**config.mk**
```make
export PLATFORM = asap7
export DESIGN_NAME = cu_reg_fifo
export DESIGN_NICKNAME = d
export VERILOG_FILES = /design/src/rtl/cu_pkg.sv /design/src/rtl/cu_wrap_ptr.sv /design/src/rtl/cu_reg_fifo.sv
export SDC_FILE = /design/constraint.sdc
export NUM_CORES = 1
export LEC_CHECK = 0
export ABC_AREA = 0
export CAP_MARGIN = 15
export CORE_ASPECT_RATIO = 0.5
export CORE_MARGIN = 1
export CORE_UTILIZATION = 40
export CORNER = TC
export CTS_BUF_LIST = BUFx4_ASAP7_75t_R BUFx8_ASAP7_75t_R BUFx16f_ASAP7_75t_R
export DETAILED_ROUTE_END_ITERATION = 6
export DONT_BUFFER_PORTS = 1
export PLACE_DENSITY = 0.6
export SLEW_MARGIN = 10
export SYNTH_ARGS = -nofsm -noshare
export SYNTH_HDL_FRONTEND = slang
export SYNTH_SLANG_ARGS = --single-unit
```
**constraint.sdc**
```tcl
# times in ps, capacitances in fF
create_clock -name clk -period 370 [get_ports clk]
set_input_delay 37 -clock clk [delete_from_list [all_inputs] [get_ports clk]]
set_output_delay 37 -clock clk [all_outputs]
set_load 1 [all_outputs]
```
**src/rtl/cu_pkg.sv**
```systemverilog
// Shared CU package: default datapath sizes and a constant-foldable clog2
// used to size pointers and the occupancy counter.
package cu_pkg;

    localparam int CU_DATA_W     = 4;
    localparam int CU_FIFO_DEPTH = 4;

    // Smallest r with 2**r >= n; returns 0 for n <= 1.
    function automatic int cu_clog2(input int n);
        int r;
        r = 0;
        for (int i = 0; i < 31; i++) begin
            if ((1 << i) < n) r = i + 1;
        end
        return r;
    endfunction

endpackage

```
**src/rtl/cu_wrap_ptr.sv**
```systemverilog
// Modulo-DEPTH pointer with increment enable and synchronous clear.
// DEPTH is a power of two, so wrap is the natural overflow of AW bits.
module cu_wrap_ptr
    import cu_pkg::*;
#(
    parameter int DEPTH = CU_FIFO_DEPTH,
    parameter int AW    = cu_clog2(DEPTH)
) (
    input  logic          clk,
    input  logic          reset,
    input  logic          clr_i,
    input  logic          inc_i,
    output logic [AW-1:0] ptr_o
);

    logic [AW-1:0] ptr_q, ptr_d;

    // Clear wins over increment so a flush discards the same-cycle access.
    always_comb begin
        ptr_d = ptr_q;
        if (clr_i)      ptr_d = '0;
        else if (inc_i) ptr_d = ptr_q + AW'(1);
    end

    always_ff @(posedge clk) begin
        if (reset) ptr_q <= '0;
        else       ptr_q <= ptr_d;
    end

    assign ptr_o = ptr_q;

endmodule

```
**src/rtl/cu_reg_fifo.sv**
```systemverilog
// Register-based first-word-fall-through FIFO with valid/ready on both sides,
// occupancy output and synchronous flush. Define CU_FIFO_ERR_EN for sticky
// overflow/underflow flags.
module cu_reg_fifo
    import cu_pkg::*;
#(
    parameter  int W     = CU_DATA_W,
    parameter  int DEPTH = CU_FIFO_DEPTH,
    localparam int CW    = cu_clog2(DEPTH + 1)
) (
    input  logic          clk,
    input  logic          reset,
    input  logic [W-1:0]  io_enq_data,
    input  logic          io_enq_valid,
    output logic          io_enq_ready,
    output logic [W-1:0]  io_deq_data,
    output logic          io_deq_valid,
    input  logic          io_deq_ready,
    input  logic          io_flush,
`ifdef CU_FIFO_ERR_EN
    output logic [CW-1:0] io_count,
    output logic          io_err_overflow,
    output logic          io_err_underflow
`else
    output logic [CW-1:0] io_count
`endif
);

    localparam int AW = cu_clog2(DEPTH);

    logic [W-1:0]  mem_q [DEPTH];
    logic [AW-1:0] wr_ptr, rd_ptr;
    logic [CW-1:0] count_q, count_d;
    logic          full, empty, enq_fire, deq_fire;

    assign full     = (count_q == CW'(DEPTH));
    assign empty    = (count_q == '0);
    assign enq_fire = io_enq_valid & ~full;
    assign deq_fire = io_deq_ready & ~empty;

    cu_wrap_ptr #(.DEPTH(DEPTH), .AW(AW)) u_wr_ptr (
        .clk   (clk),
        .reset (reset),
        .clr_i (io_flush),
        .inc_i (enq_fire),
        .ptr_o (wr_ptr)
    );

    cu_wrap_ptr #(.DEPTH(DEPTH), .AW(AW)) u_rd_ptr (
        .clk   (clk),
        .reset (reset),
        .clr_i (io_flush),
        .inc_i (deq_fire),
        .ptr_o (rd_ptr)
    );

    always_comb begin
        count_d = count_q;
        if (io_flush) begin
            count_d = '0;
        end else begin
            case ({enq_fire, deq_fire})
                2'b10:   count_d = count_q + CW'(1);
                2'b01:   count_d = count_q - CW'(1);
                default: count_d = count_q;
            endcase
        end
    end

    always_ff @(posedge clk) begin
        if (reset) count_q <= '0;
        else       count_q <= count_d;
    end

    // Storage carries no reset; occupancy alone decides what is valid.
    always_ff @(posedge clk) begin
        if (enq_fire && !io_flush && !reset) mem_q[wr_ptr] <= io_enq_data;
    end

    assign io_deq_data  = mem_q[rd_ptr];
    assign io_deq_valid = ~empty;
    assign io_enq_ready = ~full;
    assign io_count     = count_q;

`ifdef CU_FIFO_ERR_EN
    logic ovf_q, ovf_d, unf_q, unf_d;

    // Sticky until reset; flush deliberately leaves them alone.
    always_comb begin
        ovf_d = ovf_q | (io_enq_valid & full);
        unf_d = unf_q | (io_deq_ready & empty);
    end

    always_ff @(posedge clk) begin
        if (reset) begin
            ovf_q <= 1'b0;
            unf_q <= 1'b0;
        end else begin
            ovf_q <= ovf_d;
            unf_q <= unf_d;
        end
    end

    assign io_err_overflow  = ovf_q;
    assign io_err_underflow = unf_q;
`endif

endmodule

```
-- After elaboration in Yosys (flattened, before gate mapping)
Memories as Yosys holds them, arrays and structs flattened. A register that Yosys moved wholly into a read port is not among the register bits.
Cells that the tools add are included.
- output and inout port bits: 9
- logic and storage cells: 27
- memories kept: 1
- register bits: 7
- RAM bits: 16
- multiplexer cells: 5
- bitwise logic cells: 4
- equality and inequality tests: 3
- add/subtract/negate cells: 4
- reductions and logical operators: 7
- memories (memory ; words ; width ; read ports ; clocked after Yosys merged registers in ; write ports ; RTL line ; RTL):
    mem_q ; 4 ; 4 ; 1 ; 1 ; 1 ; cu_reg_fifo.sv:31 ; logic [W-1:0] mem_q [DEPTH];
- operators with widths (kind ; number):
    case mux 3 bit (2 select lines) ; 1
    adder 2 x 1 -> 2 bit (second input constant) ; 2
    two-way mux 2 bit ; 2
    adder 3 x 1 -> 3 bit (second input constant) ; 1
    == test 3 bit (second input constant) ; 1
    zero test 3 bit ; 1
    subtractor 3 x 1 -> 3 bit (second input constant) ; 1
    bitwise AND 1 bit ; 2
    == test 2 x 1 -> 1 bit (second input constant) ; 1
    == test 2 bit (second input constant) ; 1
    logical AND 1 bit ; 2
    zero test 1 bit ; 2
    two-way mux 1 bit ; 2
    inverter 1 bit ; 2
    nonzero test 2 bit ; 1
    OR reduction 2 bit ; 1

-- Depth between registers and ports, before layout
- word-level depth: 7
- mapped depth: 6

-- Cells and area by module
From an unflattened synthesis, not the netlist that was laid out.
- cell total of the unflattened synthesis: 158
- area total of the unflattened synthesis: 18.356 um2
- by module, submodules not included (module ; instances ; area each (um2) ; cells an instance ; sequential area each (um2)):
    cu_reg_fifo ; 1 ; 15.469 ; 134 ; 5.540
    cu_wrap_ptr ; 2 ; 1.443 ; 12 ; 0.583

-- Least setup slack after synthesis
Ideal clock, no wire load.
- kind: flip-flop to output port
- from: register with a tool-made name
- to: output io_deq_data[0]
- setup slack: 170.5 ps
- stages on the path, launching flop included: 5
- buffers on the path: 2
- arrival time: 162.5 ps
- cell sequence: DFFHQNx1 BUFx2 BUFx3 OA211x2 AO21x1
- RTL lines (element ; RTL line ; RTL):
    end, declared ; cu_reg_fifo.sv:16 ; output logic [W-1:0] io_deq_data,

==> flow_summary.yaml <==
timing:
  slew_headroom: 0.565
  finalHoldViolCount: 0
  setup_violations: 0
  finalMaxSlewViolations: 0
  clock.fmax_mhz: 3480
  finClkSkew_ps: 2.21
  finalCriticalPeriod_ps: 288
  period_share: 0.778
  setup_tns_ps: 0
  worst_pin_slew_ps: 139
  rsz0062_at_grt: "no"
layout:
  fin_util: 0.442
  area_growth_pct: 4.37
  nets: 161
  drive_gt1_frac: 0.331
  n_antenna_cell: 0
  stdcell_area_sq_um: 19.5
synthesis:
  ys_ff_latch: 25
  syn_area_per_cell_sq_um: 0.125
  synth_top_area_frac: 0.390
  syn_inst: 150
  yosys_warnings: 1
  yosys-top-cells-area: "DFFHQNx1 (39%), AND3x1 (9.4%), AO21x2 (7.7%)"
  syn_area_sq_um: 18.7
  syn-num-nets: 159
  synth.largest_area_cell: "DFFHQNx1"
  ys_types: 26
  yosysSeqAreaShare: 0.390
global_route:
  grt_first_pass_wirelength_microns: 491
  grt_max_degree: 17
  grt_pass1_vias: 1125
  grt_overflow_total: 0
  grt_usage: 0.0491
power:
  p_leak_nw: 17.4
  pwr-share-comb: 0.172
  peakVddDrop_v: 0.00237
  swShare: 0.241
  p_clk_frac: 0.258
  p_switching_uw: 40.1
  intPower_uw: 126
  p_seq_frac: 0.571
  power.density_nw_per_um2: 8510
floorplan:
  fp-row-count: 17
  die_y_microns: 6.83
  die_w_microns: 11.7
  core-area_sq_um: 44.1
  io_pins: 18
  start_util: 0.423
  die-area_sq_um: 79.7
placement:
  placed_area_sq_um: 18.7
  place_congestion: 0.519
  portBuffers: 0
  hpwl_microns: 215
worst_setup_path:
  crit_end: "io_deq_data[2]"
  r2r_setup_slack_ps: 135
  end_kind: "primary output"
  rr_worst_depth: 4
  startpoint_type: "register"
  reg2reg_to: "mem_q[1][0]$_DFFE_PP_"
  cp_max_fo: 16
  arrival_ps: 251
  worstPathRequired_ps: 333
  r2r-start: "io_count[0]$_SDFFE_PP0P_"
  path_class: "reg -> out"
routing:
  vias_per_cell: 6.01
  post_drt_wl_per_cell_microns: 1.52
  postRouteAntennaNets: 0
  drcViolationCount: 0
  dr.pass1.iters: 3
  drt_wl_total_microns: 281
  via_count: 1112
  drtIter0Drc: 26
clock_tree:
  cts_setup_buffers: 0
  clk_path_buf_depth: 2
  cts_made_buffers: 3
  clkLatencyLatePin_ps: 53
  cts_tree: "built"
  clkSlewWorstSetupHoldPaths_ps: 25
  clockRootBuffer: "BUFx4"
  h-tree-depth: 1
  cts_sinks: 25
status:
  status: "complete, no violations"
hold_path:
  hold_class: "in -> reg"
flow_run:
  cap_violations: 0
## kinds of logic after synthesis
| logic type | after synthesis | synth area share |
|---|---|---|
| xor gates and xnor gates | 3 | 0.0265 |
| and+or+nand+nor | 47 | 0.247 |
| DFF | 25 | 0.390 |
| AOI/OAI and AO/OA | 41 | 0.224 |
| buffers and inverters | 34 | 0.112 |
## worst min-delay path by stage
stage	start	end	slack, ps	cells after the start
2_1_floorplan	io_enq_data[0]	mem_q[1][0]$_DFFE_PP_	48	1
3_3_place_gp	io_enq_data[0]	mem_q[1][0]$_DFFE_PP_	48	1
3_5_place_dp	io_enq_data[0]	mem_q[1][0]$_DFFE_PP_	48	1
4_1_cts	reset	io_count[2]$_SDFFE_PP0P_	0.9	2
5_1_grt	reset	io_count[2]$_SDFFE_PP0P_	1	2
6_report	reset	io_count[2]$_SDFFE_PP0P_	0.9	2
## sequential cells by signal, indices dropped and copies added, names as in the netlist, named ones only
register / flops
mem_q: 16
io_count: 3
u_rd_ptr.ptr_o: 2
u_wr_ptr.ptr_o: 2
## critical path, cell delays in order (launching register included)
cell	delay, ps
DFFHQNx1	112
NAND2x1	17
OA211x2	40
AO21x1	26
## power by group through the flow
stage                     registers (mW)  clock network (mW)  logic, mW
final                             0.0947              0.0428     0.0285
after global routing              0.0951              0.0463     0.0303
after CTS                         0.0947              0.0435     0.0288
after detailed placement          0.0982                   0     0.0271
after global placement            0.0982                   0     0.0269
after floorplan                   0.0973                   0     0.0270
## metrics by stage
step | std cells | worst slack (ps) | power, mW | hold WS [ps]
after global placement | 176 | 141 | 0.125 | 48.3
after detailed placement | 176 | 136 | 0.125 | 48.4
final | 185 | 82.3 | 0.166 | 0.853
after global routing | 185 | 71.3 | 0.172 | 1.20
after floorplan | 150 | 171 | 0.124 | 47.8
after CTS | 185 | 80.1 | 0.167 | 0.873
## cells in the final DEF, fill, tap and decap left out, types with 5 or more instances in the layout
master | synthesis | layout
AO21x1 | 12 | 12
INVx1 | 25 | 25
NOR2x1 | 5 | 5
NAND2x1 | 6 | 6
AND3x1 | 20 | 20
BUFx2 | 1 | 5
OA21x2 | 5 | 5
DFFHQNx1 | 25 | 25
OA211x2 | 7 | 7
AO21x2 | 14 | 14
## metal layers
metal	wire (microns)	GRT usage	up-vias	part of all wire
M1	-	-	490	-
M2	127	0.108	579	0.45
M3	122	0.0913	37	0.43
M4	23	0.0247	6	0.082
M5	8	0.0157	0	0.028
M6	0	0	0	0
M7	0	0	-	0
## repair_timing
action	4_1_cts	5_1_grt
endpoints found under the setup margin	0	0
endpoints found under the hold margin	18	0
resized for setup	0	0
hold buffers	5	0
## layout make-up
cell class	count	area, sq um
Sequential cell	25	7.29
Inverter	26	1.15
Fill cell	227	24.6
Tap cell	34	0.991
Clock buffer	4	0.408
Timing Repair Buffer	5	0.365
Multi-Input combinational cell	91	9.29
## Yosys cell counts (all sizes together)
cell type	instances
AND3	20
OA211	7
OA21	5
XOR2	2
OR3	4
OAI21	2
NAND2	10
INV	26
AO21	26
XNOR2	1
AND2	5
OR2	1
OR4	1
AOI22	1
NOR2	6
DFFHQN	25
BUF	8
No activity file was read; power rests on OpenSTA's default activity.
